This design was run with a modified .lib file in place of the original IHP SG13G2 PDK's. Gate delays, capacitances and power were changed (see the excerpt below), so these are not the results of the original IHP SG13G2. The PDK's .lef, .gds and wire RC files are unchanged.

==> src/rtl/pipeline_sequencer.sv <==
// ---------------------------------------------------------------------------
// pipeline_sequencer
//
// Execution controller for the 5-stage MIPS pipeline. Sequences continuous
// run, single-step, stop and HALT drain under debug-unit command, and merges
// hazard-unit stall and branch-flush requests into per-stage load enables,
// the IF/ID flush and the ID/EX bubble insert.
//
// Ports:
//   clock, reset          system clock, synchronous active-high reset
//   run_cmd_i             pulse: start continuous execution
//   step_cmd_i            pulse: execute exactly one pipeline cycle
//   stop_cmd_i            pulse: freeze pipeline (resumable)
//   halt_signal_i         HALT opcode present in ID
//   stall_i               load-use stall request
//   branch_taken_i        branch/jump resolved taken in ID
//   pc_write_o            PC load enable
//   if_dec_write_o        IF/ID load enable
//   pipe_enable_o         ID/EX, EX/MEM, MEM/WB load enable
//   if_dec_flush_o        clear IF/ID to NOP
//   dec_ex_bubble_o       load NOP control into ID/EX
//   step_done_o           pulse: step cycle executed
//   halted_o              program finished, pipeline drained
//   state_o               current state encoding
//   cycle_count_o         executed pipeline cycles (saturating)
// ---------------------------------------------------------------------------
module pipeline_sequencer #(
  parameter int NB_CYCLES    = 32,
  parameter int DRAIN_CYCLES = 4,
  parameter int NB_STATE     = 3
) (
  input  logic                 clock,
  input  logic                 reset,
  input  logic                 run_cmd_i,
  input  logic                 step_cmd_i,
  input  logic                 stop_cmd_i,
  input  logic                 halt_signal_i,
  input  logic                 stall_i,
  input  logic                 branch_taken_i,
  output logic                 pc_write_o,
  output logic                 if_dec_write_o,
  output logic                 pipe_enable_o,
  output logic                 if_dec_flush_o,
  output logic                 dec_ex_bubble_o,
  output logic                 step_done_o,
  output logic                 halted_o,
  output logic [NB_STATE-1:0]  state_o,
  output logic [NB_CYCLES-1:0] cycle_count_o
);

  typedef enum logic [2:0] {
    ST_IDLE   = 3'd0,
    ST_RUN    = 3'd1,
    ST_STEP   = 3'd2,
    ST_DRAIN  = 3'd3,
    ST_HALTED = 3'd4
  } state_t;

  localparam logic [3:0]           DRAIN_LOAD = 4'(DRAIN_CYCLES);
  localparam logic [NB_CYCLES-1:0] CNT_MAX    = {NB_CYCLES{1'b1}};
  localparam logic [NB_CYCLES-1:0] CNT_ONE    = {{(NB_CYCLES-1){1'b0}}, 1'b1};

  state_t               state_r;
  logic [3:0]           drain_cnt_r;
  logic [NB_CYCLES-1:0] cycle_cnt_r;

  logic pc_write_s;
  logic if_dec_write_s;
  logic pipe_enable_s;
  logic if_dec_flush_s;
  logic dec_ex_bubble_s;
  logic step_done_s;
  logic halted_s;
  logic hold_front_s;

  // A stall or a HALT in ID both freeze PC and IF/ID and push a bubble into ID/EX.
  assign hold_front_s = stall_i | halt_signal_i;

  // State sequencing and drain countdown.
  always_ff @(posedge clock) begin
    if (reset) begin
      state_r     <= ST_IDLE;
      drain_cnt_r <= 4'd0;
    end else begin
      case (state_r)
        ST_IDLE: begin
          if (run_cmd_i) begin
            state_r <= ST_RUN;
          end else if (step_cmd_i) begin
            state_r <= ST_STEP;
          end else begin
            state_r <= ST_IDLE;
          end
        end
        ST_RUN: begin
          if (halt_signal_i) begin
            state_r     <= ST_DRAIN;
            drain_cnt_r <= DRAIN_LOAD;
          end else if (stop_cmd_i) begin
            state_r <= ST_IDLE;
          end else begin
            state_r <= ST_RUN;
          end
        end
        ST_STEP: begin
          // A HALT seen during a step still drains to completion.
          if (halt_signal_i) begin
            state_r     <= ST_DRAIN;
            drain_cnt_r <= DRAIN_LOAD;
          end else begin
            state_r <= ST_IDLE;
          end
        end
        ST_DRAIN: begin
          // Leaving on count 1 makes DRAIN last exactly DRAIN_CYCLES cycles.
          if (drain_cnt_r <= 4'd1) begin
            state_r     <= ST_HALTED;
            drain_cnt_r <= 4'd0;
          end else begin
            drain_cnt_r <= drain_cnt_r - 4'd1;
          end
        end
        ST_HALTED: begin
          state_r <= ST_HALTED;
        end
        default: begin
          state_r     <= ST_IDLE;
          drain_cnt_r <= 4'd0;
        end
      endcase
    end
  end

  // Executed-cycle counter: counts every advancing or draining cycle, saturates.
  always_ff @(posedge clock) begin
    if (reset) begin
      cycle_cnt_r <= {NB_CYCLES{1'b0}};
    end else if (pipe_enable_s && (cycle_cnt_r != CNT_MAX)) begin
      cycle_cnt_r <= cycle_cnt_r + CNT_ONE;
    end else begin
      cycle_cnt_r <= cycle_cnt_r;
    end
  end

  // Per-state decode of pipeline controls; no added latency on hazard inputs.
  always_comb begin
    pc_write_s      = 1'b0;
    if_dec_write_s  = 1'b0;
    pipe_enable_s   = 1'b0;
    if_dec_flush_s  = 1'b0;
    dec_ex_bubble_s = 1'b0;
    step_done_s     = 1'b0;
    halted_s        = 1'b0;
    case (state_r)
      ST_IDLE: begin
        pipe_enable_s = 1'b0;
      end
      ST_RUN, ST_STEP: begin
        pipe_enable_s   = 1'b1;
        pc_write_s      = ~hold_front_s;
        if_dec_write_s  = ~hold_front_s;
        dec_ex_bubble_s = hold_front_s;
        // Stall wins over flush: the branch re-resolves once the stall clears.
        if_dec_flush_s  = branch_taken_i & ~hold_front_s;
        step_done_s     = (state_r == ST_STEP);
      end
      ST_DRAIN: begin
        pipe_enable_s   = 1'b1;
        dec_ex_bubble_s = 1'b1;
      end
      ST_HALTED: begin
        halted_s = 1'b1;
      end
      default: begin
        pipe_enable_s = 1'b0;
      end
    endcase
  end

  assign pc_write_o      = pc_write_s;
  assign if_dec_write_o  = if_dec_write_s;
  assign pipe_enable_o   = pipe_enable_s;
  assign if_dec_flush_o  = if_dec_flush_s;
  assign dec_ex_bubble_o = dec_ex_bubble_s;
  assign step_done_o     = step_done_s;
  assign halted_o        = halted_s;
  assign state_o         = NB_STATE'(state_r);
  assign cycle_count_o   = cycle_cnt_r;

endmodule

==> config.mk <==
export PLATFORM = ihp-sg13g2
export DESIGN_NAME = pipeline_sequencer
export DESIGN_NICKNAME = d
export VERILOG_FILES = /design/src/rtl/pipeline_sequencer.sv
export SDC_FILE = /design/constraint.sdc
export NUM_CORES = 1
export LEC_CHECK = 0
export BUFFER_PORTS_ARGS = -buffer_cell sg13g2_buf_4
export CORE_MARGIN = 22
export CORE_UTILIZATION = 35
export CTS_CLUSTER_DIAMETER = 30
export DETAILED_ROUTE_END_ITERATION = 10
export LIB_FILES = /design/modified/sg13g2_stdcell_typ_1p20V_25C.lib
export PLACE_DENSITY_LB_ADDON = 0.3
export SLEW_MARGIN = 20
export SYNTH_ARGS = -nofsm -noshare
export SYNTH_HDL_FRONTEND = slang
export SYNTH_SLANG_ARGS = --single-unit
==> constraint.sdc <==
create_clock -name clock -period 1.69 [get_ports clock]
set_clock_uncertainty 0.15 [all_clocks]
set_input_delay 0.169 -clock clock [delete_from_list [all_inputs] [get_ports clock]]
set_output_delay 0.169 -clock clock [all_outputs]
set_load 0.01 [all_outputs]
==> ihp-sg13g2_excerpts/config.mk <==
# From ihp-sg13g2/config.mk (excerpt)
# A value set with ?= is a default, which the design's own settings replace.
export DONT_USE_CELLS += \
sg13g2_lgcp_1 \
sg13g2_sighold \
sg13g2_slgcp_1 \
sg13g2_dfrbp_2
export MIN_ROUTING_LAYER    ?= Metal2
export MAX_ROUTING_LAYER    ?= Metal5
==> ihp-sg13g2_excerpts/tech.lef <==
# From ihp-sg13g2/lef/sg13g2_tech.lef (excerpt)
LAYER Metal1
  TYPE ROUTING ;
  DIRECTION HORIZONTAL ;
  PITCH 0.42 ;
  WIDTH 0.16 ;
END Metal1
LAYER Metal2
  TYPE ROUTING ;
  DIRECTION VERTICAL ;
  PITCH 0.48 ;
  WIDTH 0.20 ;
END Metal2
LAYER Metal3
  TYPE ROUTING ;
  DIRECTION HORIZONTAL ;
  PITCH 0.42 ;
  WIDTH 0.20 ;
END Metal3
LAYER Metal4
  TYPE ROUTING ;
  DIRECTION VERTICAL ;
  PITCH 0.48 ;
  WIDTH 0.20 ;
END Metal4
LAYER Metal5
  TYPE ROUTING ;
  DIRECTION HORIZONTAL ;
  PITCH 0.42 ;
  WIDTH 0.20 ;
END Metal5
# From ihp-sg13g2/lef/sg13g2_stdcell.lef (excerpt)
SITE CoreSite
  CLASS CORE ;
  SIZE 0.48 BY 3.78 ;
END CoreSite
==> ihp-sg13g2_excerpts/setRC.tcl <==
# From ihp-sg13g2/setRC.tcl (excerpt)
# kohm/um and pF/um, for estimates until the routed wires are extracted.
set_layer_rc -layer Metal2 -resistance 2.53519E-03 -capacitance 1.69121E-04
set_layer_rc -layer Metal3 -resistance 1.54329E-03 -capacitance 1.82832E-04
set_layer_rc -layer Metal4 -resistance 6.31424E-04 -capacitance 1.66454E-04
set_layer_rc -layer Metal5 -resistance 6.84051E-04 -capacitance 8.57431E-05
set_wire_rc -signal -resistance 2.07259E-03 -capacitance 1.73072E-04
set_wire_rc -clock -resistance 2.48603E-03 -capacitance 1.44812E-04
==> ihp-sg13g2_excerpts/modified/cells.lib <==
/* modified .lib (not the original values) */
/* An excerpt, not the whole library; the values are the modified ones that the flow read. Cells:
   for some kinds of gate, the type with the most instances after synthesis of run 1. Some cells of
   the worst setup path after layout of run 1 are included. Some of that path's arcs have their
   delay table, with only the index points near the path's slews and loads. Where several tables fit
   an arc's edges, the slowest sets its delay; tables that set no delay on this path are left out.
   Further tables are examples, with their first few index points only. Everything else is left out.
   */
/* /design/modified/sg13g2_stdcell_typ_1p20V_25C.lib (modified) */
library (sg13g2_stdcell_typ_1p20V_25C) {
  delay_model : table_lookup;
  capacitive_load_unit (1,pf);
  leakage_power_unit : "1pW";
  time_unit : "1ns";
  voltage_unit : "1V";
  nom_voltage : 1.2;
  power_lut_template (POWER_7x7ds1) {
    variable_1 : input_transition_time;
    variable_2 : total_output_net_capacitance;
  }
  lu_table_template (TIMING_DELAY_7x7ds1) {
    variable_1 : input_net_transition;
    variable_2 : total_output_net_capacitance;
  }
  power_lut_template (passive_POWER_7x1ds1) {
    variable_1 : input_transition_time;
  }
  cell (sg13g2_a21oi_1) {
    area : 9.072;
    cell_leakage_power : 65.2519;
    pin (Y) {
      direction : "output";
      function : "!((A1*A2)+B1)";
      timing () {
        related_pin : "A1";
        timing_sense : negative_unate;
        timing_type : combinational;
        cell_rise (TIMING_DELAY_7x7ds1) {
          index_1 ("0.0186, 0.0966, 0.174");
          index_2 ("0.001, 0.0234");
          values ( \
            "0.0403428, 0.153685", \
            "0.0624771, 0.181599", \
            "0.0745935, 0.205069" \
          );
        }
      }
    }
    pin (A1) {
      direction : "input";
      capacitance : 0.00310434;
      rise_capacitance : 0.0030755;
      fall_capacitance : 0.00313318;
    }
    pin (A2) {
      direction : "input";
      capacitance : 0.00314097;
      rise_capacitance : 0.00318869;
      fall_capacitance : 0.00309325;
    }
    pin (B1) {
      direction : "input";
      capacitance : 0.00296464;
      rise_capacitance : 0.00303726;
      fall_capacitance : 0.00289202;
    }
  }
  cell (sg13g2_and4_1) {
    area : 14.5152;
    cell_leakage_power : 75.9545;
    pin (X) {
      direction : "output";
      function : "(A*B*C*D)";
      timing () {
        related_pin : "A";
        timing_sense : positive_unate;
        timing_type : combinational;
        cell_rise (TIMING_DELAY_7x7ds1) {
          index_1 ("0.0186, 0.0966");
          index_2 ("0.001, 0.0234, 0.039");
          values ( \
            "0.0694076, 0.119956, 0.147753", \
            "0.0877546, 0.138722, 0.166469" \
          );
        }
      }
    }
    pin (A) {
      direction : "input";
      capacitance : 0.00338877;
      rise_capacitance : 0.00336965;
      fall_capacitance : 0.00340789;
    }
    pin (B) {
      direction : "input";
      capacitance : 0.00356898;
      rise_capacitance : 0.00361827;
      fall_capacitance : 0.00351967;
    }
    pin (C) {
      direction : "input";
      capacitance : 0.0035624;
      rise_capacitance : 0.00362501;
      fall_capacitance : 0.0034998;
    }
    pin (D) {
      direction : "input";
      capacitance : 0.00357378;
      rise_capacitance : 0.00364989;
      fall_capacitance : 0.00349767;
    }
  }
  cell (sg13g2_buf_1) {
    area : 7.2576;
    cell_leakage_power : 46.3331;
    pin (X) {
      direction : "output";
      function : "A";
      timing () {
        related_pin : "A";
        timing_sense : positive_unate;
        timing_type : combinational;
        cell_fall (TIMING_DELAY_7x7ds1) {
          index_1 ("0.174, 0.3294");
          index_2 ("0.001, 0.0234, 0.039");
          values ( \
            "0.101204, 0.156925, 0.190581", \
            "0.127416, 0.186805, 0.22037" \
          );
        }
      }
    }
    pin (A) {
      direction : "input";
      capacitance : 0.0028066;
      rise_capacitance : 0.00284299;
      fall_capacitance : 0.00277022;
    }
  }
  cell (sg13g2_dfrbpq_1) {
    area : 48.9888;
    cell_leakage_power : 255.258;
    pin (Q) {
      direction : "output";
      function : "IQ";
      timing () {
        related_pin : "CLK";
        timing_sense : non_unate;
        timing_type : rising_edge;
        cell_rise (TIMING_DELAY_7x7ds1) {
          index_1 ("0.0186, 0.0966, 0.174");
          index_2 ("0.001, 0.0234, 0.039");
          values ( \
            "0.0984766, 0.13958, 0.166869", \
            "0.122146, 0.163612, 0.190974", \
            "0.138318, 0.179707, 0.207063" \
          );
        }
      }
    }
    pin (CLK) {
      direction : "input";
      capacitance : 0.00390525;
      rise_capacitance : 0.00418678;
      fall_capacitance : 0.00357679;
      internal_power () {
        rise_power (passive_POWER_7x1ds1) {
          index_1 ("0.0186, 0.0966, 0.174");
          values ( \
            "0.012041, 0.0116199, 0.0116487" \
          );
        }
      }
    }
    pin (D) {
      direction : "input";
      capacitance : 0.00200166;
      rise_capacitance : 0.00198744;
      fall_capacitance : 0.00201591;
    }
    pin (RESET_B) {
      direction : "input";
      capacitance : 0.00717219;
      rise_capacitance : 0.00718619;
      fall_capacitance : 0.00716052;
    }
    ff (IQ,IQN) {
      clear : "RESET_B'";
      clocked_on : "CLK";
      next_state : "D";
    }
  }
  cell (sg13g2_inv_1) {
    area : 5.4432;
    cell_leakage_power : 32.1316;
    pin (Y) {
      direction : "output";
      function : "!(A)";
      timing () {
        related_pin : "A";
        timing_sense : negative_unate;
        timing_type : combinational;
        cell_rise (TIMING_DELAY_7x7ds1) {
          index_1 ("0.0186, 0.0966, 0.174");
          index_2 ("0.001, 0.0234, 0.039");
          values ( \
            "0.0150122, 0.0619747, 0.09354", \
            "0.0290784, 0.0929867, 0.12581", \
            "0.0361053, 0.117552, 0.154203" \
          );
        }
      }
    }
    pin (A) {
      direction : "input";
      capacitance : 0.00278143;
      rise_capacitance : 0.00283162;
      fall_capacitance : 0.00273124;
    }
  }
  cell (sg13g2_mux2_1) {
    area : 18.144;
    cell_leakage_power : 125.633;
    pin (X) {
      direction : "output";
      function : "(!S*A0)+(S*A1)";
      timing () {
        related_pin : "S";
        timing_sense : negative_unate;
        timing_type : combinational;
        when : "(A0 * !A1)";
        cell_fall (TIMING_DELAY_7x7ds1) {
          index_1 ("0.0186, 0.0966, 0.174");
          index_2 ("0.001, 0.0234, 0.039");
          values ( \
            "0.0831642, 0.12281, 0.144487", \
            "0.103195, 0.142798, 0.164548", \
            "0.11596, 0.155492, 0.177331" \
          );
        }
      }
      internal_power () {
        related_pin : "S";
        rise_power (POWER_7x7ds1) {
          index_1 ("0.0186, 0.0966");
          index_2 ("0.001, 0.0234");
          values ( \
            "0.00980291, 0.010214", \
            "0.00970426, 0.0100945" \
          );
        }
      }
    }
    pin (A0) {
      direction : "input";
      capacitance : 0.00266933;
      rise_capacitance : 0.00271009;
      fall_capacitance : 0.00262856;
    }
    pin (A1) {
      direction : "input";
      capacitance : 0.00276923;
      rise_capacitance : 0.00280982;
      fall_capacitance : 0.00272863;
    }
    pin (S) {
      direction : "input";
      capacitance : 0.0048483;
      rise_capacitance : 0.00489273;
      fall_capacitance : 0.00480387;
    }
  }
  cell (sg13g2_nand3_1) {
    area : 9.072;
    pin (Y) {
      direction : "output";
      function : "!(A*B*C)";
      timing () {
        related_pin : "B";
        timing_sense : negative_unate;
        timing_type : combinational;
        cell_fall (TIMING_DELAY_7x7ds1) {
          index_1 ("0.174, 0.3294");
          index_2 ("0.001, 0.0234, 0.039");
          values ( \
            "0.0771495, 0.203689, 0.27977", \
            "0.0956336, 0.246822, 0.32881" \
          );
        }
      }
    }
    pin (A) {
      direction : "input";
      capacitance : 0.00385889;
      rise_capacitance : 0.00390709;
      fall_capacitance : 0.00381069;
    }
    pin (B) {
      direction : "input";
      capacitance : 0.00403272;
      rise_capacitance : 0.00417398;
      fall_capacitance : 0.00389145;
    }
    pin (C) {
      direction : "input";
      capacitance : 0.00399209;
      rise_capacitance : 0.00415434;
      fall_capacitance : 0.00382984;
    }
  }
  cell (sg13g2_nand4_1) {
    area : 10.8864;
    cell_leakage_power : 53.1116;
    pin (Y) {
      direction : "output";
      function : "!(A*B*C*D)";
      timing () {
        related_pin : "C";
        timing_sense : negative_unate;
        timing_type : combinational;
        cell_fall (TIMING_DELAY_7x7ds1) {
          index_1 ("0.0186, 0.0966");
          index_2 ("0.001, 0.0234");
          values ( \
            "0.0633518, 0.205691", \
            "0.083872, 0.229682" \
          );
        }
      }
    }
    pin (A) {
      direction : "input";
      capacitance : 0.00384718;
      rise_capacitance : 0.00388931;
      fall_capacitance : 0.00380504;
    }
    pin (B) {
      direction : "input";
      capacitance : 0.00403386;
      rise_capacitance : 0.00416335;
      fall_capacitance : 0.00390434;
    }
    pin (C) {
      direction : "input";
      capacitance : 0.00405895;
      rise_capacitance : 0.00420548;
      fall_capacitance : 0.00391242;
    }
    pin (D) {
      direction : "input";
      capacitance : 0.00401912;
      rise_capacitance : 0.0041825;
      fall_capacitance : 0.00385574;
    }
  }
  cell (sg13g2_nor2_1) {
    area : 7.2576;
    cell_leakage_power : 48.9249;
    pin (Y) {
      direction : "output";
      function : "!(A+B)";
      internal_power () {
        related_pin : "B";
        rise_power (POWER_7x7ds1) {
          index_1 ("0.0186, 0.0966, 0.174");
          index_2 ("0.001, 0.0234, 0.039");
          values ( \
            "0.00126675, 0.00150368, 0.0015051", \
            "0.00121944, 0.00136004, 0.00138018", \
            "0.00130683, 0.0013475, 0.00135829" \
          );
        }
      }
    }
    pin (A) {
      direction : "input";
      capacitance : 0.00340556;
      rise_capacitance : 0.00337364;
      fall_capacitance : 0.00343748;
    }
    pin (B) {
      direction : "input";
      capacitance : 0.00326935;
      rise_capacitance : 0.0033519;
      fall_capacitance : 0.00318678;
    }
  }
  cell (sg13g2_nor4_1) {
    area : 10.8864;
    pin (Y) {
      direction : "output";
      function : "!(A+B+C+D)";
      timing () {
        related_pin : "C";
        timing_sense : negative_unate;
        timing_type : combinational;
        cell_rise (TIMING_DELAY_7x7ds1) {
          index_1 ("0.0966, 0.174");
          index_2 ("0.001, 0.0234, 0.039");
          values ( \
            "0.0863119, 0.277175, 0.407777", \
            "0.0983684, 0.294556, 0.42526" \
          );
        }
      }
    }
    pin (A) {
      direction : "input";
      capacitance : 0.00334516;
      rise_capacitance : 0.00330669;
      fall_capacitance : 0.00338362;
    }
    pin (B) {
      direction : "input";
      capacitance : 0.00336336;
      rise_capacitance : 0.00335313;
      fall_capacitance : 0.00337357;
    }
    pin (C) {
      direction : "input";
      capacitance : 0.00332901;
      rise_capacitance : 0.00334451;
      fall_capacitance : 0.0033135;
    }
    pin (D) {
      direction : "input";
      capacitance : 0.0031725;
      rise_capacitance : 0.0032754;
      fall_capacitance : 0.00306962;
    }
  }
  cell (sg13g2_o21ai_1) {
    area : 9.072;
    cell_leakage_power : 111.443;
    pin (Y) {
      direction : "output";
      function : "!((A1+A2)*B1)";
      timing () {
        related_pin : "A1";
        timing_sense : negative_unate;
        timing_type : combinational;
        cell_rise (TIMING_DELAY_7x7ds1) {
          index_1 ("0.0186, 0.0966");
          index_2 ("0.001, 0.0234");
          values ( \
            "0.0675099, 0.225863", \
            "0.0963018, 0.258592" \
          );
        }
      }
    }
    pin (A1) {
      direction : "input";
      capacitance : 0.00414701;
      rise_capacitance : 0.00426094;
      fall_capacitance : 0.00403307;
    }
    pin (A2) {
      direction : "input";
      capacitance : 0.00410894;
      rise_capacitance : 0.00433887;
      fall_capacitance : 0.003879;
    }
    pin (B1) {
      direction : "input";
      capacitance : 0.00394784;
      rise_capacitance : 0.00405853;
      fall_capacitance : 0.00383716;
    }
  }
  cell (sg13g2_or3_2) {
    area : 14.5152;
    cell_leakage_power : 119.269;
    pin (X) {
      direction : "output";
      function : "(A+B+C)";
      timing () {
        related_pin : "A";
        timing_sense : positive_unate;
        timing_type : combinational;
        cell_rise (TIMING_DELAY_7x7ds1) {
          index_1 ("0.0186, 0.0966, 0.174");
          index_2 ("0.001, 0.0468, 0.078");
          values ( \
            "0.0543622, 0.108132, 0.140199", \
            "0.0863189, 0.140605, 0.172579", \
            "0.109215, 0.164981, 0.196862" \
          );
        }
      }
    }
    pin (A) {
      direction : "input";
      capacitance : 0.00330968;
      rise_capacitance : 0.00332029;
      fall_capacitance : 0.00329906;
    }
    pin (B) {
      direction : "input";
      capacitance : 0.00322757;
      rise_capacitance : 0.0032721;
      fall_capacitance : 0.00318304;
    }
    pin (C) {
      direction : "input";
      capacitance : 0.00306779;
      rise_capacitance : 0.0031936;
      fall_capacitance : 0.00294198;
    }
  }
  cell (sg13g2_tiehi) {
    area : 7.2576;
    cell_leakage_power : 36.5816;
    pin (L_HI) {
      direction : "output";
      function : "1";
    }
  }
  cell (sg13g2_xnor2_1) {
    area : 14.5152;
    cell_leakage_power : 101.279;
    pin (Y) {
      direction : "output";
      function : "!(A^B)";
      timing () {
        related_pin : "A";
        timing_sense : non_unate;
        timing_type : combinational;
        cell_rise (TIMING_DELAY_7x7ds1) {
          index_1 ("0.0186, 0.0966, 0.174");
          index_2 ("0.001, 0.0234");
          values ( \
            "0.0315497, 0.108121", \
            "0.0475239, 0.126778", \
            "0.0574474, 0.142893" \
          );
        }
      }
    }
    pin (A) {
      direction : "input";
      capacitance : 0.00674615;
      rise_capacitance : 0.00678598;
      fall_capacitance : 0.00670632;
    }
    pin (B) {
      direction : "input";
      capacitance : 0.00610597;
      rise_capacitance : 0.00613153;
      fall_capacitance : 0.00608041;
    }
  }
}
The following results are with the modified .lib, not the original.
* After elaboration in Yosys (flattened, before gate mapping)
Index checks and enable logic that the tools add are counted.
Storage, ports and cells: flip-flop bits (word level) 39, output and inout port bits 42, word-level logic and storage cells 39, input bits 8
Cells by class: bitwise operators 4, magnitude comparators 1, $add $sub $neg 2, multiplexer cells 16, equality and inequality tests 7, reductions and logical operators 6
Operators by type and width (count):
- adder 32 x 1 -> 32 bit, second input constant | 1
- inequality test 32 bit, second input constant | 1
- one-hot mux 3 bit (5 select lines) | 1
- one-hot mux 4 bit (3 select lines) | 1
- 2-to-1 mux 2 bit | 4
- 2-to-1 mux 4 bit | 2
- equality test 3 x 2 -> 1 bit, second input constant | 2
- 2-to-1 mux 1 bit | 6
- <= comparator 4 x 1 -> 1 bit, second input constant | 1
- OR reduction 2 bit | 2
- subtractor 4 x 1 -> 4 bit, second input constant | 1
- equality test 3 x 1 -> 1 bit, second input constant | 1
- equality test 3 bit, second input constant | 1
- logical NOT 3 bit | 1
- 2-to-1 mux 3 bit | 1
- OR reduction 3 bit | 1
- inequality test 2 x 1 -> 1 bit, second input constant | 1
- inequality test 2 bit, second input constant | 1
- inverter 1 bit | 2
- one-hot mux 1 bit (2 select lines) | 1
- AND reduction 2 bit | 1
- AND 1 bit | 1
- logical AND 1 bit | 1
- OR 1 bit | 1

* Longest topological paths before layout
Gate-level depths: netlist of run 1.
depth in word-level cells 4, gate-level depth with buffers 8, depth with buffers taken out 6

* Worst setup path before layout of run 1
Ideal clock, no wire load.
path kind flip-flop to flip-flop, start point reg cycle_cnt_r[2], in the netlist cycle_count_o[2], end point reg cycle_cnt_r[25], in the netlist cycle_count_o[25], data required time 1.466 ns, cell stages (with the launch flop) 8, arrival time 0.913 ns, library setup time 0.074 ns, slack 0.553 ns, buffers on the path 2, clock period less this slack 1.137 ns, cell sequence dfrbpq_1 nand4_1 nor3_2 nand3_1 buf_4 buf_8 nor3_1 mux2_1
On the way: longest elaborated chain between the ends 2, elaborated cells between the ends (all ways) 3, classes of those cells add/sub (1); eq/ne (1); reduce/logical (1)
RTL lines:
- start, declared | RTL line 65 | logic [NB_CYCLES-1:0] cycle_cnt_r;
- start signal, assigned | RTL line 137 | cycle_cnt_r <= {NB_CYCLES{1'b0}};
- start signal, assigned | RTL line 139 | cycle_cnt_r <= cycle_cnt_r + CNT_ONE;
- start signal, assigned | RTL line 141 | cycle_cnt_r <= cycle_cnt_r;
- parallel branches: the longest is 2 deep, another holds adder 32 x 1 -> 32 bit
Several ways; the timed one is not identified. A chain may end at the register's enable or synchronous reset.

* Worst setup path in the final report of run 1
start point reg cycle_cnt_r[2], in the netlist cycle_count_o[2], end point reg cycle_cnt_r[19], in the netlist cycle_count_o[19]
The elaborated chain is that of the path after synthesis.

* The excerpt's cells in the synthesized netlist of run 1
Instances and area:
- dfrbpq_1 | count 39, total area 1910.6 µm²
- nor2_1 | count 35, total area 254.0 µm²
- a21oi_1 | count 23, total area 208.7 µm²
- inv_1 | count 17, total area 92.5 µm²
- o21ai_1 | count 15, total area 136.1 µm²
- mux2_1 | count 13, total area 235.9 µm²
- nand4_1 | count 12, total area 130.6 µm²
- nand3_1 | count 11, total area 99.8 µm²
- buf_1 | count 9, total area 65.3 µm²
- and4_1 | count 7, total area 101.6 µm²
- xnor2_1 | count 6, total area 87.1 µm²
- nor4_1 | count 6, total area 65.3 µm²
- or3_2 | count 4, total area 58.1 µm²
- tiehi | count 1, total area 7.3 µm²
- types not in the excerpt (16) | count 73, total area 734.8 µm²
- total | count 271, total area 4187.6 µm²

* Worst setup path after layout of run 1, arc by arc
With extracted wires. A load is pins plus wire; the timer also models wire resistance, so a delay can differ from the table's value at that load.
Launch: path kind flip-flop to flip-flop, launch clock arrival 0.2288 ns
Arcs:
- dfrbpq_1 | pins CLK -> Q, transitions rise -> rise, input wire delay 0.0000 ns, input slew 0.0446 ns, fanout 6, output load 0.0340 pF, cell delay 0.1659 ns, output arrival 0.3947 ns
- nand4_1 | pins C -> Y, transitions rise -> fall, input wire delay 0.0005 ns, input slew 0.0902 ns, fanout 3, output load 0.0216 pF, cell delay 0.2161 ns, output arrival 0.6112 ns
- nor3_2 | pins C -> Y, transitions fall -> rise, input wire delay 0.0003 ns, input slew 0.2112 ns, fanout 6, output load 0.0320 pF, cell delay 0.1775 ns, output arrival 0.7891 ns
- nand3_1 | pins B -> Y, transitions rise -> fall, input wire delay 0.0004 ns, input slew 0.1755 ns, fanout 7, output load 0.0315 pF, cell delay 0.2433 ns, output arrival 1.0328 ns
- buf_1 | pins A -> X, transitions fall -> fall, input wire delay 0.0002 ns, input slew 0.2238 ns, fanout 7, output load 0.0314 pF, cell delay 0.1836 ns, output arrival 1.2167 ns
- nor4_1 | pins C -> Y, transitions fall -> rise, input wire delay 0.0004 ns, input slew 0.1005 ns, fanout 1, output load 0.0062 pF, cell delay 0.1308 ns, output arrival 1.3479 ns
- mux2_1 | pins S -> X, transitions rise -> fall, input wire delay 0.0001 ns, input slew 0.1188 ns, fanout 1, output load 0.0023 pF, cell delay 0.1092 ns, output arrival 1.4572 ns
At the end point: arrival time 1.4572 ns, data required time 1.7019 ns, slack 0.2447 ns

The following results are with the modified .lib, not the original.
==> impl_metrics.json, run 1 <==
{
  "synth_compound_area_frac": 0.0996,
  "dp_hpwl_um": 6690,
  "cts_made_buffers": 9,
  "synth_comb_area_leader": "simple AND/OR/NAND/NOR gates",
  "synth-seq-cells": 39,
  "worstHoldPathType": "primary input to register",
  "setup-tns-final_ns": 0,
  "holdPathStages": 5,
  "hold_ws_ns": 0.0181,
  "clock_latency_ns": 0.23,
  "grt_pass1_wl_um": 13300,
  "status": "finished, final reports clean",
  "fanout_violations": 0,
  "avgSynthCellArea_um2": 15.5,
  "cts_root_buf": "buf_4",
  "grt.total_usage": 0.0499,
  "crit_path_max_fanout": 7,
  "setup_slack_ns": 0.245,
  "grt_max_degree": 9,
  "cap_violations": 0,
  "start_util": 0.363,
  "max_freq_mhz": 692,
  "htree_num_levels": 3,
  "postSynthCellCount": 271,
  "cp_data_arrival_time_ns": 1.46,
  "drt-pass1-iter-count": 4,
  "grt_pass1_vias": 2109,
  "fillerInstances": 707,
  "fin_util": 0.466,
  "vias": 2107,
  "cts_tree": "done",
  "drt_iter0_drc": 96,
  "clk_path_buf_depth": 2,
  "critPathKind": "register to register",
  "fin_crit_sh": 0.855,
  "grt_overflow": 0,
  "synth_top_cell_by_area": "dfrbpq_1",
  "min_to": "state_o[0]",
  "reg2reg_slack_ns": 0.24,
  "fin_nets": 384,
  "ys_seq_area_frac": 0.456,
  "ant_nets": 0,
  "ys_types": 30,
  "drive_gt1_frac": 0.176,
  "finalHoldViolations": 0,
  "power_mw": 2.05,
  "well_tap_count": 0,
  "antenna_found_initial": 0,
  "crit_required_ns": 1.70,
  "pwr_density_cell_nw_per_um2": 382,
  "ys_warn_count": 1,
  "die_w_um": 153,
  "routed_wl_um": 8400,
  "seqCellArea_um2": 1910,
  "std_cell_rows": 28,
  "clk_pin_slew_ns": 0.05,
  "end_kind": "register",
  "worstMarginPinSlew_ns": 0.274,
  "slew_headroom": 0.891,
  "clock_sinks": 39,
  "numPortBuffers": 49,
  "place_ws_ns": 0.243,
  "drv_slew": 0,
  "antenna_cells": 0,
  "ir_worst_vdd_mv": 4.02,
  "drc": 0,
  "min-delay-start": "run_cmd_i",
  "leakage_nw": 248,
  "grt_setup_unrepaired": "no",
  "cp-start-kind": "register",
  "synth_area_um2": 4190,
  "finalWeightedCongestion": 0.541,
  "yosys.area_share.simple": 0.312,
  "yosys.area_share.xor_xnor": 0.0208,
  "dieHeight_um": 153,
  "rr_worst_depth": 6,
  "synth_top_area_frac": 0.456,
  "muxShareOfSynthArea": 0.0563,
  "r2r_start": "cycle_count_o[2]",
  "post-route-min-period_ns": 1.45,
  "die_area_um2": 23500,
  "viasPerCell": 5.62,
  "multi_input_area_um2": 2050,
  "synth_area_leaders": "dfrbpq_1 (46%), nor2_1 (6.1%), mux2_1 (5.6%), a21oi_1 (5.0%), nor3_1 (3.9%)",
  "cts_setup_buffers": 0,
  "fp.coreArea_um2": 11500,
  "r2r-end": "cycle_count_o[19]",
  "setup-violations-final": 0,
  "syn2layout_area_growth_pct": 28.4,
  "boundaryPins": 50,
  "wire_per_inst_um": 22.4
}
-- final cells by class --
cell class / count / share of cell area
inverter: 17 / 0.0172
timing repair buffer: 70 / 0.167
multi-input combinational: 200 / 0.381
clock buffer: 10 / 0.0270
tie: 39 / 0.0526
sequential: 39 / 0.355
-- state kept, by name (all words and copies together) (netlist names) --
signal and count:
cycle_count_o 32, drain_cnt_r 4, state_o 3
-- critical path: stages, from the launching register on --
cell	delay, ns
dfrbpq_1	0.17
nand4_1	0.22
nor3_2	0.18
nand3_1	0.24
buf_1	0.18
nor4_1	0.13
mux2_1	0.11
-- synth_stat cells --
master and number:
nand3_1 11, buf_1 9, nor2b_1 12, a22oi_1 2
xnor2_1 6, buf_8 1, or2_1 2, a21oi_1 23
o21ai_1 15, nand2b_1 4, buf_2 3, inv_1 17
dfrbpq_1 39, nand2_1 11, tiehi 1, and2_1 6
nor4_1 6, nor4_2 2, nor3_2 1, nand3b_1 1
or3_1 3, nor3_1 18, a21o_1 4, and4_1 7
and3_1 2, mux2_1 13, buf_4 1, nand4_1 12
or3_2 4, nor2_1 35
-- where the power goes --
| part | switching, mW | internal [mW] |
|---|---|---|
| Sequential | 0.0229 | 1.39 |
| Combinational | 0.123 | 0.0805 |
| Clock | 0.256 | 0.178 |
| Total | 0.402 | 1.65 |
-- placed cells by master (no fill, tap or decap), types with 6 or more instances in the layout --
| cell type | netlist | layout |
|---|---|---|
| buf_4 | 1 | 59 |
| nor4_1 | 6 | 6 |
| and4_1 | 7 | 7 |
| mux2_1 | 13 | 13 |
| a21oi_1 | 23 | 23 |
| and2_1 | 6 | 6 |
| buf_1 | 9 | 17 |
| nor2_1 | 35 | 35 |
| xnor2_1 | 6 | 6 |
| nor3_1 | 18 | 18 |
| nand2_1 | 11 | 11 |
| inv_1 | 17 | 17 |
| o21ai_1 | 15 | 15 |
| dfrbpq_1 | 39 | 39 |
| tiehi | 1 | 39 |
| nand3_1 | 11 | 11 |
| nor2b_1 | 12 | 12 |
| nand4_1 | 12 | 12 |
-- through the flow --
step / instances / area, um^2
floorplan: 309 / 4460
global placement: 361 / 5170
detailed placement: 361 / 5170
CTS: 375 / 5380
global route: 375 / 5380
finish: 375 / 5380
-- repair_timing --
action / 4_1_cts / 5_1_grt
hold endpoints to repair: 3 / 0
gates resized for setup: 0 / 0
hold buffers: 4 / 0
-- worst max-delay path by stage --
| stage | from | end | slack [ns] | cells after the start |
|---|---|---|---|---|
| after floorplan | cycle_count_o[2] | cycle_count_o[25] | 0.55 | 7 |
| after global placement | cycle_count_o[2] | cycle_count_o[19] | 0.31 | 6 |
| after detailed placement | cycle_count_o[2] | cycle_count_o[19] | 0.24 | 6 |
| after CTS | cycle_count_o[2] | cycle_count_o[19] | 0.24 | 6 |
| after global routing | cycle_count_o[2] | cycle_count_o[19] | 0.10 | 6 |
| final | cycle_count_o[2] | cycle_count_o[19] | 0.24 | 6 |
-- layer usage --
layer	track usage	vias to the layer above	wire length, um
Metal5	0	-	0
Metal4	0	0	103
Metal1	-	1149	-
Metal2	0.123	937	4440
Metal3	0.0812	21	3860
-- cells by family (layout without fill, tap and decap cells) --
group	after synthesis	count (layout)
AND/OR/NAND/NOR	137	137
AO/OA/AOI/OAI	44	44
flip-flops	39	39
buffers and inverters	31	97
multiplexers	13	13
XOR/XNOR	6	6
other	1	39
(Power assumes the default switching activity.)
==> run 2: changes to the inputs <==
==> constraint.sdc (replaced) <==
create_clock -name clock -period 1.4 [get_ports clock]
set_clock_uncertainty 0.15 [all_clocks]
set_input_delay 0.14 -clock clock [delete_from_list [all_inputs] [get_ports clock]]
set_output_delay 0.14 -clock clock [all_outputs]
set_load 0.01 [all_outputs]
The following results are with the modified .lib, not the original.
==> impl_metrics.json, run 2 (synthesized netlist as in run 1, its figures left out) <==
{
  "status": "finished, final reports clean",
  "cp_data_arrival_time_ns": 0.99,
  "cts_tree": "done",
  "grt_overflow": 0,
  "grt_max_degree": 9,
  "start_util": 0.363,
  "wire_per_inst_um": 21.6,
  "worstHoldPathType": "primary input to register",
  "grt.metal4_usage": 0,
  "fin_util": 0.472,
  "post-route-min-period_ns": 1.28,
  "use_metal3": 0.0840,
  "p_clk_frac": 0.208,
  "mostFrequentLayoutCell": "buf_4",
  "critPathKind": "register to primary output",
  "ant_nets": 0,
  "r2r_start": "cycle_count_o[2]",
  "boundaryPins": 50,
  "rr_worst_depth": 6,
  "cts_root_buf": "buf_4",
  "syn2layout_area_growth_pct": 29.9,
  "drive_gt1_frac": 0.175,
  "numPortBuffers": 49,
  "std_cell_rows": 28,
  "pwr_density_cell_nw_per_um2": 456,
  "cts_setup_buffers": 0,
  "worstMarginPinSlew_ns": 0.227,
  "crit_path_max_fanout": 8,
  "finalHoldViolations": 0,
  "setup-violations-final": 0,
  "die_area_um2": 23500,
  "fp.coreArea_um2": 11500,
  "drt-pass1-iter-count": 4,
  "p_int_mw": 2.00,
  "finalWeightedCongestion": 0.539,
  "largest_register_ffs": 32,
  "drv_slew": 0,
  "fin_crit_sh": 0.914,
  "end_kind": "primary output",
  "power_frac_comb": 0.101,
  "fin_nets": 391,
  "power_frac_seq": 0.691,
  "dieHeight_um": 153,
  "p_switching_mw": 0.479,
  "power_mw": 2.48,
  "drt_iter0_drc": 87,
  "reg2reg_slack_ns": 0.16,
  "ir_worst_vdd_mv": 4.11,
  "routed_wl_um": 8250,
  "r2r-end": "cycle_count_o[13]",
  "grt.busiest_layer": "Metal2",
  "min_to": "state_o[1]",
  "crit_required_ns": 1.11,
  "antenna_found_initial": 0,
  "switching_share": 0.193,
  "max_freq_mhz": 782,
  "mostFrequentLayoutCells": "buf_4 (59), dfrbpq_1 (39), tiehi (39)",
  "holdPathStages": 5,
  "min-delay-start": "halt_signal_i",
  "vias": 2047,
  "htree_num_levels": 3,
  "fanout_violations": 0,
  "grt.total_usage": 0.0500,
  "drc": 0,
  "die_w_um": 153,
  "well_tap_count": 0,
  "clock_sinks": 39,
  "fillerInstances": 708,
  "clk_pin_slew_ns": 0.04,
  "clk_path_buf_depth": 2,
  "leakage_nw": 246,
  "cap_violations": 0,
  "setup-tns-final_ns": 0,
  "grt_setup_unrepaired": "no",
  "cp-start-kind": "register",
  "grt_pass1_vias": 2134,
  "grtUsagemetal2": 0.120,
  "cts_made_buffers": 9,
  "viasPerCell": 5.36,
  "dp_hpwl_um": 6650,
  "clock_latency_ns": 0.23,
  "antenna_cells": 0,
  "grt_pass1_wl_um": 13300,
  "slew_headroom": 0.910
}
run 2: cell types whose count changed in the layout (fill, tap and decap cells not counted), sizes merged:
cell	previous run	this run
dlygate4sd3	4	5
buf	76	82
run 2: how the worst max path moves through the flow:
stage / from / end / slack (ns) / depth (start not counted)
after floorplan: cycle_count_o[2] / cycle_count_o[25] / 0.26 / 7
after global placement: cycle_count_o[23] / cycle_count_o[17] / 0.19 / 6
after detailed placement: cycle_count_o[2] / cycle_count_o[13] / 0.16 / 6
after CTS: state_o[1] / if_dec_flush_o / 0.10 / 5
after global routing: state_o[1] / if_dec_flush_o / 0.04 / 5
final: state_o[1] / if_dec_flush_o / 0.12 / 5
run 2: final cells by class:
type	instances	area (um^2)	share of cell area
sequential	39	1910	0.351
inverter	17	92.5	0.0170
tie	39	283	0.0520
timing repair buffer	77	962	0.177
clock buffer	10	145	0.0267
multi-input combinational	200	2050	0.376
run 2: layer usage:
metal   up-vias  wire length [um]
Metal5        -                 0
Metal4        0                84
Metal1     1168                 -
Metal2      863              4370
Metal3       16              3790
run 2: timing repair:
action	in CTS	in global routing
endpoints found under the hold margin	6	0
gates resized for setup	0	0
hold buffers	5	0
run 2: stage by stage:
stage          hold WS, ns  area [um^2]  instances  setup WS [ns]
3_3_place_gp        0.0202         5210        367          0.192
5_1_grt             0.0128         5440        382         0.0389
6_report            0.0258         5440        382          0.120
3_5_place_dp        0.0210         5210        367          0.160
2_1_floorplan       0.0124         4460        309          0.263
4_1_cts             0.0144         5440        382          0.103
run 2: critical path, cell delays in order (launching register included):
cell	delay, ns
dfrbpq_1	0.15
buf_1	0.18
xnor2_1	0.07
nor4_1	0.19
and2_1	0.09
buf_4	0.08
run 2: power groups by stage:
stage | registers (mW) | clock network (mW) | logic (mW)
floorplan | 1.73 | 0 | 0.137
global placement | 1.73 | 0 | 0.239
detailed placement | 1.73 | 0 | 0.241
finish | 1.71 | 0.516 | 0.251
CTS | 1.71 | 0.542 | 0.254
global route | 1.71 | 0.581 | 0.280
